`config.mk`:
```
export PLATFORM = ihp-sg13g2
export DESIGN_NAME = dec_accum
export DESIGN_NICKNAME = d
export VERILOG_FILES = /design/src/rtl/dec_accum.sv
export SDC_FILE = /design/constraint.sdc
export NUM_CORES = 1
export LEC_CHECK = 0
export BUFFER_PORTS_ARGS = -buffer_cell sg13g2_buf_2
export CAP_MARGIN = 10
export CELL_PAD_IN_SITES_DETAIL_PLACEMENT = 0
export CELL_PAD_IN_SITES_GLOBAL_PLACEMENT = 1
export CORE_MARGIN = 17
export CORE_UTILIZATION = 40
export CTS_BUF_LIST = sg13g2_buf_16
export DETAILED_ROUTE_END_ITERATION = 8
export PLACE_DENSITY_LB_ADDON = 0.1
export SYNTH_ARGS = -nofsm -noshare
export SYNTH_HDL_FRONTEND = slang
export SYNTH_SLANG_ARGS = --single-unit
export TNS_END_PERCENT = 100
```
`constraint.sdc`:
```
create_clock -name clk -period 1.5 [get_ports clk]
set_input_delay 0.3 -clock clk [delete_from_list [all_inputs] [get_ports clk]]
set_output_delay 0.3 -clock clk [all_outputs]
set_load 0.005 [all_outputs]
```
`src/rtl/dec_accum.sv`:
```
// Signed decimal accumulator: sign flag, digit count, range check and an
// 8-bit two's-complement result, all registered. Cleared per value.
module dec_accum (
  input  logic       clk,
  input  logic       rst_n,
  input  logic       clr_i,
  input  logic       neg_i,
  input  logic       push_i,
  input  logic [3:0] digit_i,
  output logic [7:0] value_o,
  output logic [1:0] cnt_o,
  output logic       neg_o,
  output logic       err_o
);

  logic [9:0] mag_q;
  logic [1:0] cnt_q;
  logic       neg_q;
  logic       err_q;
  logic [7:0] value_q;
  logic [9:0] mag_nxt_c;

  // Three digits peak at 999, so 10 bits never wrap.
  assign mag_nxt_c = 10'(mag_q * 10'd10) + 10'(digit_i);

  always_ff @(posedge clk or negedge rst_n) begin
    if (!rst_n) begin
      mag_q   <= '0;
      cnt_q   <= '0;
      neg_q   <= 1'b0;
      err_q   <= 1'b0;
      value_q <= '0;
    end else if (clr_i) begin
      mag_q   <= '0;
      cnt_q   <= '0;
      neg_q   <= 1'b0;
      err_q   <= 1'b0;
      value_q <= '0;
    end else begin
      if (neg_i) begin
        neg_q <= 1'b1;
      end
      if (push_i) begin
        mag_q   <= mag_nxt_c;
        cnt_q   <= cnt_q + 2'd1;
        value_q <= neg_q ? 8'(10'd0 - mag_nxt_c) : 8'(mag_nxt_c);
        err_q   <= mag_nxt_c > (neg_q ? 10'd128 : 10'd127);
      end
    end
  end

  assign value_o = value_q;
  assign cnt_o   = cnt_q;
  assign neg_o   = neg_q;
  assign err_o   = err_q;

endmodule

```
==> summary.md <==
| Metric | Value |
|---|---|
| I/O Buffers | `20` |
| Top-area cell type share of the netlist area | `32.1%` |
| Taps Inserted | `0` |
| Peak VDD IR | `5840 uV` |
| Synth Warn # | `1` |
| Antenna diode count | `0` |
| Antenna Nets Post-Route | `0` |
| Register area | `987 sq um` |
| Critical path, cell by cell | `buf_1 -> a21oi_2 -> o21ai_1 -> xnor2_1 -> and3_2 -> a221oi_1 -> o21ai_1 -> xor2_1 -> a21oi_1` |
| Placed Instances | `274` |
| Switching power share of the total | `22.2%` |
| Final layout net count | `303` |
| Clock power frac | `34.1%` |
| Metal3 Wirelength | `2250 um` |
| CP top delay family | `compound AO/OA/AOI/OAI gates` |
| Top cell by count, worst path | `o21ai_1` |
| CP endpoint kind | `register` |
| Mapped Area | `3060 sq um` |
| Layout Utilization | `52.1%` |
| Non-filler cells, final | `292` |
| Via Count | `1705` |
| Least-Margin Pin Slew | `187 ps` |
| Worst-Skew Late Latency | `130 ps` |
| Min-Delay Path Class | `register to register` |
| Synth top area cells | `dfrbpq_1 32%, nor2_1 9.0%, a21oi_1 7.1%` |
| Root Driver | `buf_16` |
| Combinational cell fraction of total power | `22.6%` |
| Longest Clk Path Bufs | `2` |
| Reg clk slew, reported paths | `20 ps` |
| Final non-filler cell area | `3770 sq um` |
| Critical path's slowest cell | `dfrbpq_2` |
| Post-synthesis sequential area ratio | `32.1%` |
| Slew Limit Fails | `0` |
| WL/cell | `20.2 um` |
| Status | `completed` |
| Pwr/cell area | `506 nW/um^2` |
| Routability-driven placement congestion ratio | `0.458` |
| Row cnt | `22` |
| Fraction of layout cells with a size suffix above 1 | `16.4%` |
| Critical Path RT | `1510 ps` |
| Clk sink count | `20` |
| Slowest stage delay, CP | `230 ps` |
| Critical path class | `register to register` |
| Routed Metal2 length | `3480 um` |
| Max-fanout violation count | `0` |
| Largest net degree at the start of global routing | `9` |
| Area growth, synth to finish | `23.3%` |
| Total grt overflow | `0` |
| Minimum clock period | `1490 ps` |
| Slew headroom | `92.5%` |
| Multi-input logic area | `1870 sq um` |
| Number of DRC markers in iteration 0 | `122` |
| Reg power frac | `43.4%` |
| Routed vias/inst | `5.84` |
| Post-DP HPWL | `4790 um` |
| CP max FO | `8` |
| Syn Inst Count | `230` |
| Top Metal Used | `Metal4` |
| P_leak | `233 nW` |
| P_int | `1.48 mW` |
| Crit share post-route | `99.5%` |
| Initial antenna violation count | `0` |
| Core box area | `7220 sq um` |
| Crit path DAT | `1500 ps` |
| Htree depth | `2` |
| Placed Area | `3380 sq um` |
| CTS Buf Count | `5` |
| Yosys cell types | `32` |
| Synth Flop Type | `dfrbpq_1` |
| Count of final setup violators | `0` |
| RSZ-0062 raised after global routing | `yes` |
| Die span in y | `121 um` |
| Setup TNS | `0 ps` |
| Yosys reg bits | `20` |
| TritonCTS clock tree | `built` |
| Buf/Inv on CP | `1` |
| Max Freq | `670 MHz` |
| Routed Metal4 length | `177 um` |
| Drt drc | `0` |
| P_sw | `0.423 mW` |
| Die area | `14700 sq um` |
| Starting Density | `42.3%` |
| Hold Fails Final Rpt | `0` |
| Syn Area/Cell | `13.3 sq um` |
| CP Launch Type | `register` |
| Fin Hold WS | `306 ps` |
| Count leader, synth | `nor2_1` |
| Overall Global Routing Usage | `5.77%` |
| First-pass GRT wire length | `9760 um` |
| Final clock skew | `1.15 ps` |
| Number of global-route vias before repair | `1653` |
| Boundary Pins | `21` |
| Final wirelength | `5900 um` |
| Fillers | `452` |
| DRT Pass-1 Iters | `4` |
| Syn_nets | `239` |
| Yosys top cell by area | `dfrbpq_1` |
| Max-cap violations | `0` |
| Die Span X | `121 um` |
| Leading cell types by count after synthesis | `38 x nor2_1, 24 x a21oi_1, 20 x dfrbpq_1, 19 x o21ai_1, 17 x nand2_1` |
layer usage:
layer   GRT usage [%]  vias to the layer above
Metal5              0                        -
Metal4              0                        0
Metal3           7.76                       35
Metal2           16.3                      752
Metal1              -                      918
worst min-delay path, stage by stage, from the launching register on:
cell and delay, ps:
dfrbpq_1 170, nand3_1 50, nand2_1 50
worst paths after layout:
| path | from | end | slack, ps | cells past startpoint |
|---|---|---|---|---|
| worst max-delay path | mag_q[3] | value_o[7] | 8 | 9 |
| worst min-delay path | value_o[5] | value_o[5] | 310 | 2 |
| worst max register to register | mag_q[3] | value_o[7] | 8 | 9 |
| worst min register to register | value_o[5] | value_o[5] | 310 | 2 |
| max in group asynchronous | rst_n | value_o[7] | 850 | 2 |
| min in group asynchronous | rst_n | mag_q[5] | 390 | 1 |
through the flow:
step | setup WS [ps] | power, mW
after CTS | 10.3 | 1.89
after floorplan | 135 | 1.10
after global placement | -2.10 | 1.22
after global routing | -121 | 1.99
after detailed placement | -41.1 | 1.23
final | 7.52 | 1.91
power groups by stage:
| stage | Clock [mW] | Combinational, mW | Sequential [mW] |
|---|---|---|---|
| finish | 0.649 | 0.430 | 0.827 |
| global route | 0.676 | 0.482 | 0.834 |
| CTS | 0.655 | 0.403 | 0.828 |
| detailed placement | 0 | 0.395 | 0.830 |
| global placement | 0 | 0.388 | 0.830 |
| floorplan | 0 | 0.284 | 0.813 |
registers in the layout, indices dropped and copies added, names as in the netlist:
name and count:
neg_o 1, mag_q 9, err_o 1, cnt_o 2
value_o 7
area by class of cell:
class	count	share of cell area (%)
Inverter	8	1.20
Timing Repair Buffer	75	17.0
Multi-Input combinational cell	184	49.6
Sequential cell	20	26.2
Clock buffer	5	6.02
cells by family (layout without fill, tap and decap cells):
| kind of cell | Yosys count | count (layout) | share of synthesized area [%] |
|---|---|---|---|
| flops | 20 | 20 | 32.1 |
| xor+xnor | 25 | 25 | 11.9 |
| simple gates | 102 | 102 | 29.3 |
| mux | 3 | 3 | 1.78 |
| buf+inv | 26 | 88 | 7.42 |
| compound gates | 54 | 54 | 17.6 |
repair_timing:
item,in CTS,in global routing
gates cloned,0,0
resized for setup,3,12
pin swaps,1,23
setup buffers,2,11
setup endpoints to repair,4,8
hold buffers,0,0
cells in the final DEF (no fill, tap or decap), types with 3 or more instances in the layout:
master,n
a221oi_1,4
a21oi_2,3
dfrbpq_2,4
buf_1,46
mux2_1,3
nor2_1,37
nor2b_1,4
nand3_1,5
xnor2_1,11
a21o_1,5
buf_16,5
nand2_1,17
inv_1,7
a21oi_1,22
dfrbpq_1,16
nand2b_1,8
nor3_1,5
xor2_1,14
and2_1,7
or3_1,4
o21ai_1,19
buf_8,3
buf_2,26
Note: power is estimated with default switching activity, not from simulation.
